$ cat src/rtl/vga_timing_gen_if.sv
// rtl/vga_timing_gen_if.sv - raster timing bundle between vga_timing_gen and its consumers
//
// Carries the pixel clock-enable, the raster counters, the undelayed
// sync/valid flags, the frame marker and the pipeline-aligned copies of
// sync/valid.
//   master: driven by vga_timing_gen
//   slave : observed by the address generator / DAC output stage
interface vga_timing_gen_if;
    logic       pix_tick;
    logic [9:0] h_cnt;
    logic [9:0] v_cnt;
    logic       valid;
    logic       hsync;
    logic       vsync;
    logic       frame_start;
    logic       hsync_d;
    logic       vsync_d;
    logic       valid_d;

    modport master (
        output pix_tick, h_cnt, v_cnt, valid, hsync, vsync, frame_start,
               hsync_d, vsync_d, valid_d
    );

    modport slave (
        input  pix_tick, h_cnt, v_cnt, valid, hsync, vsync, frame_start,
               hsync_d, vsync_d, valid_d
    );
endinterface

$ cat src/rtl/vga_timing_gen.sv
// rtl/vga_timing_gen.sv - VGA raster timing generator with aligned sync/valid delay line
//
// Divides clk by CLK_DIV into a pixel clock-enable and walks h_cnt/v_cnt
// over the full raster. Sync and valid flags are registered so they match
// the counters presented on the same cycle. A PIPE_DLY-tick shift register
// re-aligns the flags with downstream address/RAM latency.
//   clk  : system clock
//   rst  : synchronous active-high reset
//   vif  : master side of vga_timing_gen_if (pix_tick, h_cnt, v_cnt, valid,
//          hsync, vsync, frame_start, hsync_d, vsync_d, valid_d)
module vga_timing_gen #(
    parameter int CLK_DIV  = 4,
    parameter int H_DISP   = 640,
    parameter int H_FP     = 16,
    parameter int H_SYNC   = 96,
    parameter int H_BP     = 48,
    parameter int V_DISP   = 480,
    parameter int V_FP     = 10,
    parameter int V_SYNC   = 2,
    parameter int V_BP     = 33,
    parameter int PIPE_DLY = 2
) (
    input  logic               clk,
    input  logic               rst,
    vga_timing_gen_if.master   vif
);
    localparam int H_TOTAL = H_DISP + H_FP + H_SYNC + H_BP;
    localparam int V_TOTAL = V_DISP + V_FP + V_SYNC + V_BP;

    localparam logic [3:0] DIV_MAX  = 4'(CLK_DIV - 1);
    localparam logic [9:0] H_MAX    = 10'(H_TOTAL - 1);
    localparam logic [9:0] V_MAX    = 10'(V_TOTAL - 1);
    localparam logic [9:0] H_VIS    = 10'(H_DISP);
    localparam logic [9:0] V_VIS    = 10'(V_DISP);
    localparam logic [9:0] HS_START = 10'(H_DISP + H_FP);
    localparam logic [9:0] HS_END   = 10'(H_DISP + H_FP + H_SYNC);
    localparam logic [9:0] VS_START = 10'(V_DISP + V_FP);
    localparam logic [9:0] VS_END   = 10'(V_DISP + V_FP + V_SYNC);

    logic [3:0] div_cnt;
    logic [9:0] h_cnt;
    logic [9:0] v_cnt;
    logic       hsync;
    logic       vsync;
    logic       valid;
    logic       pix_tick;
    logic       h_wrap;
    logic [9:0] h_nxt;
    logic [9:0] v_nxt;

    assign pix_tick = (div_cnt == DIV_MAX);
    assign h_wrap   = (h_cnt == H_MAX);
    assign h_nxt    = h_wrap ? 10'd0 : h_cnt + 10'd1;
    assign v_nxt    = !h_wrap ? v_cnt : ((v_cnt == V_MAX) ? 10'd0 : v_cnt + 10'd1);

    // Flags decode the *next* counter values so that, after the shared
    // tick edge, they describe the position now being presented. Reset
    // leaves (0,0) blanked; decoding takes over from the first tick.
    always_ff @(posedge clk) begin
        if (rst) begin
            div_cnt <= 4'd0;
            h_cnt   <= 10'd0;
            v_cnt   <= 10'd0;
            hsync   <= 1'b1;
            vsync   <= 1'b1;
            valid   <= 1'b0;
        end else begin
            div_cnt <= pix_tick ? 4'd0 : div_cnt + 4'd1;
            if (pix_tick) begin
                h_cnt <= h_nxt;
                v_cnt <= v_nxt;
                hsync <= !((h_nxt >= HS_START) && (h_nxt < HS_END));
                vsync <= !((v_nxt >= VS_START) && (v_nxt < VS_END));
                valid <= (h_nxt < H_VIS) && (v_nxt < V_VIS);
            end
        end
    end

    assign vif.pix_tick    = pix_tick;
    assign vif.h_cnt       = h_cnt;
    assign vif.v_cnt       = v_cnt;
    assign vif.hsync       = hsync;
    assign vif.vsync       = vsync;
    assign vif.valid       = valid;
    assign vif.frame_start = pix_tick && h_wrap && (v_cnt == V_MAX);

    generate
        if (PIPE_DLY == 0) begin : g_no_dly
            assign vif.hsync_d = hsync;
            assign vif.vsync_d = vsync;
            assign vif.valid_d = valid;
        end else begin : g_dly
            // Each stage holds {hsync, vsync, valid}; stage 0 captures the
            // flags of the pixel just ending, so the last stage lags by
            // exactly PIPE_DLY ticks. Reset flushes every stage to idle.
            logic [PIPE_DLY-1:0][2:0] dly;

            always_ff @(posedge clk) begin
                if (rst) begin
                    dly <= {PIPE_DLY{3'b110}};
                end else if (pix_tick) begin
                    dly[0] <= {hsync, vsync, valid};
                    for (int i = 1; i < PIPE_DLY; i++) begin
                        dly[i] <= dly[i-1];
                    end
                end
            end

            assign vif.hsync_d = dly[PIPE_DLY-1][2];
            assign vif.vsync_d = dly[PIPE_DLY-1][1];
            assign vif.valid_d = dly[PIPE_DLY-1][0];
        end
    endgenerate
endmodule

$ cat src/flat_wrapper.sv
// flat-port wrapper written by rule: the top's interface ports become plain ports
module vga_timing_gen_flat 
#(
    parameter int CLK_DIV  = 4,
    parameter int H_DISP   = 640,
    parameter int H_FP     = 16,
    parameter int H_SYNC   = 96,
    parameter int H_BP     = 48,
    parameter int V_DISP   = 480,
    parameter int V_FP     = 10,
    parameter int V_SYNC   = 2,
    parameter int V_BP     = 33,
    parameter int PIPE_DLY = 2
)
  (clk, rst, vif_pix_tick, vif_h_cnt, vif_v_cnt, vif_valid, vif_hsync, vif_vsync, vif_frame_start, vif_hsync_d, vif_vsync_d, vif_valid_d);
  vga_timing_gen_if vif_i ();
  input  logic clk;
  input  logic rst;
  output wire logic [$bits(vif_i.pix_tick)-1:0] vif_pix_tick;
  output wire logic [$bits(vif_i.h_cnt)-1:0] vif_h_cnt;
  output wire logic [$bits(vif_i.v_cnt)-1:0] vif_v_cnt;
  output wire logic [$bits(vif_i.valid)-1:0] vif_valid;
  output wire logic [$bits(vif_i.hsync)-1:0] vif_hsync;
  output wire logic [$bits(vif_i.vsync)-1:0] vif_vsync;
  output wire logic [$bits(vif_i.frame_start)-1:0] vif_frame_start;
  output wire logic [$bits(vif_i.hsync_d)-1:0] vif_hsync_d;
  output wire logic [$bits(vif_i.vsync_d)-1:0] vif_vsync_d;
  output wire logic [$bits(vif_i.valid_d)-1:0] vif_valid_d;
  assign vif_pix_tick = vif_i.pix_tick;
  assign vif_h_cnt = vif_i.h_cnt;
  assign vif_v_cnt = vif_i.v_cnt;
  assign vif_valid = vif_i.valid;
  assign vif_hsync = vif_i.hsync;
  assign vif_vsync = vif_i.vsync;
  assign vif_frame_start = vif_i.frame_start;
  assign vif_hsync_d = vif_i.hsync_d;
  assign vif_vsync_d = vif_i.vsync_d;
  assign vif_valid_d = vif_i.valid_d;
  vga_timing_gen #(.CLK_DIV(CLK_DIV), .H_DISP(H_DISP), .H_FP(H_FP), .H_SYNC(H_SYNC), .H_BP(H_BP), .V_DISP(V_DISP), .V_FP(V_FP), .V_SYNC(V_SYNC), .V_BP(V_BP), .PIPE_DLY(PIPE_DLY)) u_core (.clk(clk), .rst(rst), .vif(vif_i));
endmodule
$ cat config.mk
export PLATFORM = asap7
export DESIGN_NAME = vga_timing_gen_flat
export DESIGN_NICKNAME = d
export VERILOG_FILES = /design/src/rtl/vga_timing_gen_if.sv /design/src/rtl/vga_timing_gen.sv /design/src/flat_wrapper.sv
export SDC_FILE = /design/constraint.sdc
export NUM_CORES = 1
export LEC_CHECK = 0
export BUFFER_PORTS_ARGS = -buffer_cell BUFx2_ASAP7_75t_R
export CAP_MARGIN = 20
export CELL_PAD_IN_SITES_DETAIL_PLACEMENT = 1
export CELL_PAD_IN_SITES_GLOBAL_PLACEMENT = 1
export CORE_MARGIN = 0.75
export CORE_UTILIZATION = 35
export CORNER = TC
export DETAILED_ROUTE_END_ITERATION = 8
export PLACE_DENSITY_LB_ADDON = 0.3
export SETUP_SLACK_MARGIN = 15.0
export SLEW_MARGIN = 20
export SYNTH_ARGS = -nofsm -noshare
export SYNTH_HDL_FRONTEND = slang
export SYNTH_SLANG_ARGS = --single-unit
$ cat constraint.sdc
# times in ps, capacitances in fF
create_clock -name clk -period 280 [get_ports clk]
set_input_delay 56 -clock clk [delete_from_list [all_inputs] [get_ports clk]]
set_output_delay 56 -clock clk [all_outputs]
set_load 1 [all_outputs]
======== After elaboration in Yosys (flattened, before gate mapping) ========
Cells that the tools add are included.
word-level totals
  flip-flop bits (word level) ............. 33
  bits of input ports ..................... 2
  output and inout bits ................... 28
  logic and storage cells ................. 31
cells by class
  add/subtract/negate cells ............... 3
  order comparisons ....................... 6
  eq/ne operators ......................... 3
  muxes and demuxes ....................... 3
  reduce and logical (&&, ||, !) cells .... 8
operators with widths
  cell                   count
  $mux 10                3
  $add 10x1->10 const B  2
  $eq 10x10->1 const B   2
  $lt 10x10->1 const B   2
  $lt 10x9->1 const B    2
  $ge 10x10->1 const B   1
  $ge 10x9->1 const B    1
  $logic_and 1x1->1      5
  $add 4x1->4 const B    1
  $eq 4x2->1 const B     1
  $logic_not 1->1        2
  $reduce_or 2->1        1

======== Logic depth before layout (Yosys ltp) ========
Gate-level depths: netlist of run 1.
  depth in word-level cells ............... 6
  depth in mapped cells ................... 8

======== Least setup slack after synthesis of run 1 ========
No wires, ideal clock.
  path type ............................... register to register
  start point ............................. register u_core.h_cnt[4] (netlist: u_core.vif.h_cnt[4])
  end point ............................... register u_core.v_cnt[6] (netlist: u_core.vif.v_cnt[6])
  setup time .............................. 14.8 ps
  data arrival time ....................... 284.8 ps
  required time ........................... 265.2 ps
  path slack .............................. -19.6 ps
  stages on the path, launching flop included .. 7
  path buffers ............................ 1
  clock period less this slack ............ 299.6 ps
  path through ............................ DFFHQNx1 OR5x1 OR5x1 BUFx6f OR5x1 XNOR2x1 AND2x4
between the ends
  word-level cells in the longest chain between the ends .. 2
ends and longest elaborated chain
  item                    RTL line              RTL
  start, declared         vga_timing_gen.sv:41  logic [9:0] h_cnt;
  start signal, assigned  vga_timing_gen.sv:70  h_cnt <= h_nxt;
  $eq 10x10->1            vga_timing_gen.sv:52  assign h_wrap = (h_cnt == H_MAX);
  $mux 10                 vga_timing_gen.sv:54  assign v_nxt = !h_wrap ? v_cnt : ((v_cnt == V_MAX) ? 10'd0 : v_cnt + 10'd1);
  end signal, assigned    vga_timing_gen.sv:71  v_cnt <= v_nxt;
  end, declared           vga_timing_gen.sv:42  logic [9:0] v_cnt;
Every way passes these cells.
A chain may end at the register's enable or synchronous reset.

======== Final worst setup path of run 1 ========
  start point ............................. register u_core.h_cnt[0] (netlist: u_core.vif.h_cnt[0])
  end point ............................... output vif_frame_start
between the ends
  word-level cells in the longest chain between the ends .. 3
ends and longest elaborated chain
  item                            RTL line              RTL
  $eq 10x10->1                    vga_timing_gen.sv:52
  $logic_and 1x1->1 (2 in a row)  vga_timing_gen.sv:85  assign vif.frame_start = pix_tick && h_wrap && (v_cnt == V_MAX);
  end, declared                   flat_wrapper.sv:25    output wire logic [$bits(vif_i.frame_start)-1:0] vif_frame_start;
Every way passes these cells.

==> impl_metrics.py, run 1 <==
metrics = {
    "power_and_ir_drop": {
        "total_power_uw": 272,
        "p_clk_share_pct": 36.9,
        "peakVddDrop_mv": 2.31,
        "switchingPower_uw": 64.3,
        "seqPwrFrac_pct": 52.7,
        "leakage_nw": 41.6,
        "p_sw_share_pct": 23.6,
        "p_int_uw": 208,
        "combPwrFrac_pct": 10.4,
        "p_per_area_nw_per_um2": 7490,
    },
    "sta": {
        "setup_tns_ps": -176,
        "whs_ps": 19.5,
        "hold_violations": 0,
        "period_share_pct": 119,
        "maxSlewHeadroom_pct": 81.0,
        "max_freq_ghz": 3.01,
        "drv_slew": 0,
        "finalCriticalPeriod_ps": 332,
        "tightest_slew_ps": 61.0,
        "grt_setup_unrepaired": "yes",
        "fin_skew_ps": 3.89,
        "setup_ws_ps": -52.4,
        "setup_viol": 7,
    },
    "cts": {
        "root_buffer": "BUFx2",
        "clock_path_buffers": 2,
        "htreeDepth": 2,
        "clk_pin_slew_worst_paths_ps": 33,
        "cts_sinks": 33,
        "worstSkewPairLatency_ps": 51,
        "cts_tree": "done",
        "cts_buffers": 5,
    },
    "outcome": {
        "status": "finished with violations",
        "violations": "negative setup slack",
    },
    "detailed_routing": {
        "drt_first_pass_iters": 4,
        "drt-total-wl_um": 636,
        "dr.first_iter.drc_count": 30,
        "drc": 0,
        "via_per_inst": 6.25,
        "wl_per_cell_um": 1.77,
        "ant_nets": 0,
        "vias": 2250,
    },
    "worst_setup_path": {
        "end_kind": "output port",
        "critPathMaxFanout": 2,
        "startpoint_type": "flip-flop",
        "critPathKind": "reg -> out",
        "arrival_ps": 276,
        "cp.required_ps": 224,
    },
    "logic_synthesis": {
        "synth_nets": 219,
        "synth_cell_types": 31,
        "synth_warnings": 1,
        "netlist_area_um2": 26.9,
        "yosys_register_bits": 33,
        "ys_seq_area_share_pct": 35.8,
        "synthCells": 217,
        "postSynthAreaPerCell_um2": 0.124,
    },
    "placement": {
        "dp_hpwl_um": 455,
        "place_ws_ps": -10.2,
        "gp_congestion": 0.567,
        "port_buffers": 29,
        "placed_cell_area_um2": 32.5,
    },
    "grt": {
        "grt_usage_pct": 7.79,
        "grt_pass1_wl_um": 1010,
        "grt_max_degree": 15,
        "grt_overflow": 0,
        "grt_pass1_vias": 2189,
    },
    "layout": {
        "design_area_um2": 36.3,
        "nets": 297,
        "n_antenna_cell": 0,
        "drive_gt1_share_pct": 49.0,
        "synthToLayoutAreaGrowth_pct": 35.3,
    },
    "floorplanning": {
        "core_um2": 75.6,
        "pin_count": 30,
        "die_w_um": 10.3,
        "die-area_um2": 105,
        "start_util_pct": 35.5,
        "row_count": 32,
        "fp.dieH_um": 10.3,
    },
    "worst_hold_path": {
        "min-delay-path-class": "in -> reg",
    },
    "flow_run": {
        "drv_cap": 0,
    },
}
-- per-layer routing --
layer  GRT usage (%)  routed length, µm  vias to the layer above
M1                 -                  -                      892
M2              17.5                252                     1224
M3              16.1                320                      111
M4              2.43                 50                       23
M5              1.54                 12                        0
M6                 0                  0                        0
M7                 0                  0                        -
-- metrics by stage --
stage / util [%] / std cells
2_1_floorplan: - / 217
3_3_place_gp: 43.0 / 328
3_5_place_dp: 43.0 / 328
4_1_cts: 45.8 / 346
5_1_grt: 48.1 / 360
6_report: 48.1 / 360
-- cells by family after synthesis --
| family | share of synthesized area, % |
|---|---|
| AOI/OAI and AO/OA | 16.6 |
| DFF | 35.8 |
| xor gates and xnor gates | 6.62 |
| buffers and inverters | 9.01 |
| and+or+nand+nor | 32.0 |
-- final cells by class --
type                            instances  area, µm²
Inverter                               31       1.43
Clock buffer                            8      0.846
Timing Repair Buffer                   84       7.25
Fill cell                             557       39.2
Sequential cell                        33       9.62
Multi-Input combinational cell        140       15.3
Tap cell                               64       1.87
-- worst max-delay path: stages (launching register included) --
cell	delay, ps
DFFHQNx1	59
OR5x1	53
OR5x2	58
NOR2x1	17
AND2x2	21
BUFx3	17
-- state kept, by name (all words and copies together), names as in the netlist --
register,cells
u_core.vif.vsync,1
u_core.vif.h_cnt,10
u_core.vif.vsync_d,1
u_core.vif.hsync,1
u_core.vif.hsync_d,1
u_core.vif.v_cnt,10
u_core.vif.valid,1
u_core.div_cnt,4
u_core.vif.valid_d,1
u_core.g_dly.dly,3
-- power by group through the flow --
stage                     clock network (mW)  logic [mW]  registers, mW
after CTS                              0.102      0.0268          0.143
after detailed placement                   0      0.0241          0.150
final                                  0.100      0.0284          0.143
after global placement                     0      0.0239          0.150
after global routing                   0.105      0.0300          0.143
after floorplan                            0      0.0175          0.150
-- cell usage after synthesis --
master    count  share of area [%]
OR5x1         7                3.0
OA21x2        8                3.0
NOR3x1        1               0.60
OR4x1         9                3.4
AO32x1        1               0.43
OA31x2        1               0.81
XNOR2x1       1               0.65
OR3x1        17                5.5
AND2x4        1               0.54
XOR2x2        2                1.2
AO31x2        3                2.6
AOI22x1       1               0.54
BUFx2        11                3.0
NAND2x1      15                4.9
INVx2         2               0.43
INVx1        29                4.7
AND5x1        3                1.3
OR2x2         4                1.3
AND3x1        8                2.6
AND2x2       12                3.9
DFFHQNx1     33                 36
AND3x2        1               0.38
NOR2x1        9                2.9
BUFx6f        1               0.54
XNOR2x2       8                4.8
AO21x1       12                3.9
AOI21x1       4                1.7
OAI21x1       4                1.7
BUFx3         1               0.33
AND4x1        4                1.5
OA211x2       4                1.7
-- path summary, 6_finish.rpt --
| check | from | endpoint | slack (ps) | cells past startpoint |
|---|---|---|---|---|
| min | rst | u_core.vif.v_cnt[0] | 19 | 2 |
| max reg2reg | u_core.vif.h_cnt[0] | u_core.vif.v_cnt[6] | -36 | 7 |
| max | u_core.vif.h_cnt[0] | vif_frame_start | -52 | 5 |
| min reg2reg | u_core.vif.hsync | u_core.vif.hsync | 53 | 1 |
-- cells in the final DEF, fill, tap and decap left out, types with 3 or more instances in the layout --
cell type	synthesis	layout
BUFx3	1	52
BUFx2	11	33
DFFHQNx1	33	33
INVx1	29	28
OR3x1	17	17
NAND2x1	15	14
AND2x2	12	12
AO21x1	12	12
OR4x1	9	9
OA21x2	8	8
XNOR2x2	8	8
AND3x1	8	8
OR5x1	7	6
NOR2x1	9	6
BUFx6f	1	5
AND4x1	4	4
OAI21x1	4	4
AOI21x1	4	4
OA211x2	4	4
OR2x2	4	3
NOR2x2	0	3
AO31x2	3	3
-- timing repair --
item	CTS	global route
pin swaps	14	24
hold buffers	0	0
setup endpoints to repair	15	16
setup buffers	11	16
resized for setup	8	12
Power figures use the tool's default switching activity.
==> run 2: changes to the inputs <==
--- a/config.mk
+++ b/config.mk
@@ -14,6 +14,7 @@
 export CORNER = TC
 export DETAILED_ROUTE_END_ITERATION = 8
 export PLACE_DENSITY_LB_ADDON = 0.3
+export REMOVE_ABC_BUFFERS = 1
 export SETUP_SLACK_MARGIN = 15.0
 export SLEW_MARGIN = 20
 export SYNTH_ARGS = -nofsm -noshare
==> impl_metrics.py, run 2 (synthesis results as in run 1) <==
metrics = {
    "cts": {
        "cts_sinks": 33,
        "cts_buffers": 5,
        "cts_tree": "done",
        "clock_path_buffers": 2,
        "clk_pin_slew_worst_paths_ps": 32,
        "ctsHoldBuffers": 0,
        "root_buffer": "BUFx2",
        "worstSkewPairLatency_ps": 53,
        "htreeDepth": 2,
    },
    "layout": {
        "nets": 293,
        "drive_gt1_share_pct": 47.3,
        "mostFrequentLayoutCell": "BUFx3",
        "layout_common_cells": "BUFx3, BUFx2, DFFHQNx1",
        "utilization_pct": 47.1,
        "top_regs": "u_core.vif.h_cnt: 10 flops, u_core.vif.v_cnt: 10 flops, u_core.div_cnt: 4 flops",
        "n_antenna_cell": 0,
        "n_fill_cell": 541,
        "synthToLayoutAreaGrowth_pct": 32.7,
    },
    "floorplanning": {
        "start_util_pct": 35.5,
        "die_w_um": 10.3,
        "die-area_um2": 105,
        "pin_count": 30,
        "core_um2": 75.6,
        "fp.dieH_um": 10.3,
        "row_count": 32,
    },
    "sta": {
        "setup_tns_ps": -119,
        "period_share_pct": 117,
        "grt_setup_unrepaired": "yes",
        "hold_violations": 0,
        "drv_slew": 0,
        "setup_ws_ps": -47.7,
        "fin_skew_ps": 4.58,
        "max_freq_ghz": 3.05,
        "finalCriticalPeriod_ps": 328,
        "setup_viol": 7,
        "tightest_slew_ps": 77.1,
        "maxSlewHeadroom_pct": 75.9,
    },
    "worst_setup_path": {
        "cp.required_ps": 224,
        "startpoint_type": "flip-flop",
        "end_kind": "output port",
        "arrival_ps": 272,
        "critPathKind": "reg -> out",
        "critPathMaxFanout": 2,
    },
    "worst_hold_path": {
        "min-delay-path-class": "in -> reg",
    },
    "detailed_routing": {
        "via_per_inst": 6.02,
        "vias": 2144,
        "dr.first_iter.drc_count": 53,
        "wl_per_cell_um": 1.77,
        "drc": 0,
        "drt-total-wl_um": 629,
        "ant_nets": 0,
        "drt_first_pass_iters": 3,
    },
    "grt": {
        "grt_usage_pct": 7.68,
        "grt_overflow": 0,
        "grt_pass1_vias": 2111,
        "grt_pass1_wl_um": 994,
        "grt_max_degree": 11,
    },
    "power_and_ir_drop": {
        "leakage_nw": 40.3,
        "p_per_area_nw_per_um2": 7060,
        "peakVddDrop_mv": 1.41,
    },
    "outcome": {
        "status": "finished with violations",
        "violations": "negative setup slack",
    },
    "placement": {
        "port_buffers": 29,
        "gp_congestion": 0.544,
        "dp_hpwl_um": 460,
        "place_ws_ps": -15.5,
    },
    "flow_run": {
        "drv_cap": 0,
    },
}
## run 2: layout make-up
| type | instances | area [µm²] | share of cell area, % |
|---|---|---|---|
| multi-input cells | 140 | 15.1 | 42.5 |
| well taps | 64 | 1.87 | 5.24 |
| repair buffers | 80 | 6.95 | 19.5 |
| flip-flops and latches | 33 | 9.62 | 27.0 |
| clock buffers | 7 | 0.554 | 1.55 |
| clock inverters | 1 | 0.0729 | 0.205 |
| inverters | 31 | 1.43 | 4.01 |
## run 2: where the power goes
group	internal, mW	leakage, nW	switching [mW]
sequential	0.142	7.21	0.00142
clock	0.0296	0.622	0.0497
combinational	0.0147	32.5	0.0141
total	0.186	40.3	0.0653
## run 2: metal layers
layer / vias up / track usage (%) / wire length [µm]
M1: 885 / - / -
M2: 1162 / 17.1 / 263
M3: 73 / 15.7 / 314
M4: 24 / 2.15 / 31
M5: 0 / 2.24 / 19
M6: 0 / 0 / 0
M7: - / 0 / 0
## run 2: timing repair
| action | 4_1_cts | 5_1_grt |
|---|---|---|
| pin swaps | 20 | 21 |
| resized for setup | 9 | 8 |
| setup endpoints to repair | 14 | 17 |
| setup buffers | 9 | 13 |
| cloned | 0 | 0 |
## run 2: path summary, 6_finish.rpt
| kind | startpoint | endpoint | slack, ps | cells after the start |
|---|---|---|---|---|
| max | u_core.vif.h_cnt[0] | vif_frame_start | -48 | 5 |
| min | rst | u_core.vif.h_cnt[8] | 25 | 2 |
| max reg2reg | u_core.vif.h_cnt[0] | u_core.vif.v_cnt[6] | -29 | 7 |
| min reg2reg | u_core.vif.hsync | u_core.vif.hsync | 52 | 1 |
## run 2: metrics by stage
stage	hold WS [ps]	cell area (µm²)	std cells	power, mW
after floorplan	50.7	25.8	204	0.165
after global placement	52.3	32.9	332	0.174
after detailed placement	53.2	32.9	332	0.174
after CTS	23.3	34.7	348	0.251
after global routing	22.1	35.6	356	0.258
final	25.2	35.6	356	0.252
## run 2: worst max-delay path, stage by stage (launching register included)
cell	delay [ps]
DFFHQNx1	59
OR5x1	54
OR5x1	51
NOR2x1	17
AND2x2	22
BUFx3	17
==> run 3: changes to the inputs <==
--- a/config.mk
+++ b/config.mk
@@ -12,6 +12,7 @@
 export CORE_MARGIN = 0.75
 export CORE_UTILIZATION = 35
 export CORNER = TC
+export CTS_BUF_LIST = BUFx2_ASAP7_75t_R
 export DETAILED_ROUTE_END_ITERATION = 8
 export PLACE_DENSITY_LB_ADDON = 0.3
 export REMOVE_ABC_BUFFERS = 1
==> impl_metrics.py, run 3 (synthesis results as in run 1) <==
metrics = {
    "placement": {
        "place_inst": 332,
        "dp_hpwl_um": 460,
        "gp_congestion": 0.544,
        "port_buffers": 29,
        "place_ws_ps": -15.5,
    },
    "sta": {
        "drv_slew": 0,
        "setup_viol": 7,
        "fin_skew_ps": 4.58,
        "tightest_slew_ps": 77.1,
        "grt_setup_unrepaired": "yes",
        "maxSlewHeadroom_pct": 75.9,
        "setup_ws_ps": -47.2,
        "max_freq_ghz": 3.06,
        "hold_violations": 0,
        "setup_tns_ps": -115,
        "period_share_pct": 117,
        "whs_ps": 25.8,
        "finalCriticalPeriod_ps": 327,
    },
    "worst_setup_path": {
        "arrival_ps": 271,
        "cp.required_ps": 224,
        "startpoint_type": "flip-flop",
        "crit_start": "u_core.vif.h_cnt[0]",
        "critPathMaxFanout": 2,
        "r2r-start": "u_core.vif.h_cnt[0]",
        "end_kind": "output port",
        "critPathKind": "reg -> out",
    },
    "grt": {
        "grtUsagem4_pct": 2.15,
        "grt_usage_pct": 7.70,
        "grt_overflow": 0,
        "m3_usage_pct": 15.7,
        "grt_max_degree": 11,
        "grt.busiest_layer": "M2",
        "use_m2_pct": 17.2,
        "grt_pass1_wl_um": 995,
        "grt_pass1_vias": 2110,
    },
    "floorplanning": {
        "start_util_pct": 35.5,
        "fp.dieH_um": 10.3,
        "core_um2": 75.6,
        "die_w_um": 10.3,
        "row_count": 32,
        "die-area_um2": 105,
        "pin_count": 30,
    },
    "layout": {
        "mostFrequentLayoutCell": "BUFx3",
        "utilization_pct": 47.1,
        "layout_common_cells": "BUFx3, BUFx2, DFFHQNx1",
        "synthToLayoutAreaGrowth_pct": 32.5,
        "n_antenna_cell": 0,
        "nets": 293,
        "n_fill_cell": 538,
        "top_regs": "u_core.vif.h_cnt: 10 flops, u_core.vif.v_cnt: 10 flops, u_core.div_cnt: 4 flops",
        "multiInputGateArea_um2": 15.1,
        "stdcell_count": 356,
        "regArea_um2": 9.62,
        "drive_gt1_share_pct": 47.3,
    },
    "outcome": {
        "violations": "negative setup slack",
        "status": "finished with violations",
    },
    "power_and_ir_drop": {
        "peakVddDrop_mv": 1.40,
        "leakage_nw": 40.2,
        "p_per_area_nw_per_um2": 6930,
    },
    "detailed_routing": {
        "dr.first_iter.drc_count": 45,
        "ant_nets": 0,
        "wl_per_cell_um": 1.78,
        "vias": 2152,
        "drt_first_pass_iters": 2,
        "drt-total-wl_um": 632,
        "via_per_inst": 6.04,
        "drc": 0,
    },
    "cts": {
        "cts_buffers": 5,
        "cts_tree": "done",
        "cts_sinks": 33,
        "clk_pin_slew_worst_paths_ps": 32,
        "clock_path_buffers": 2,
        "htreeDepth": 2,
        "root_buffer": "BUFx2",
        "worstSkewPairLatency_ps": 52,
    },
    "flow_run": {
        "drv_cap": 0,
    },
    "worst_hold_path": {
        "min-delay-path-class": "in -> reg",
        "holdCritStartpoint": "rst",
    },
}
==> run 3: where the power goes <==
part	switching (mW)	internal (mW)
Combinational	0.0141	0.0147
Sequential	0.00143	0.142
Clock	0.0502	0.0241
==> run 3: repair_timing <==
action                     in CTS  in global routing
pin swaps                      20                 21
setup endpoints to repair      14                 17
setup buffers                   9                 13
hold buffers                    0                  0
gates resized for setup         9                  8
==> run 3: layer usage <==
metal	wire (µm)	vias up
M7	0	-
M3	318	80
M1	-	885
M5	18	0
M4	35	24
M6	0	0
M2	259	1163
==> run 3: worst max-delay path: stages, from the launching register on <==
cell      delay, ps
DFFHQNx1         59
OR5x1            54
OR5x1            51
NOR2x1           17
AND2x2           22
BUFx3            17
==> run 3: final timing paths <==
check,slack (ps),endpoint,cells past startpoint
worst max-delay path,-47,vif_frame_start,5
worst min register to register,52,u_core.vif.hsync,1
worst min-delay path,26,u_core.vif.h_cnt[8],2
worst max register to register,-28,u_core.vif.v_cnt[6],7
==> run 3: per-stage QoR <==
stage	power, mW	cell area [µm²]
floorplan	0.165	25.8
global placement	0.174	32.9
detailed placement	0.174	32.9
CTS	0.246	34.6
global route	0.253	35.6
finish	0.247	35.6
==> run 3: layout make-up <==
type / count / area share (%)
multi-input combinational: 140 / 42.5
clock buffer: 6 / 1.23
tap: 64 / 5.25
inverter: 31 / 4.02
clock inverter: 2 / 0.369
sequential: 33 / 27.0
timing repair buffer: 80 / 19.5
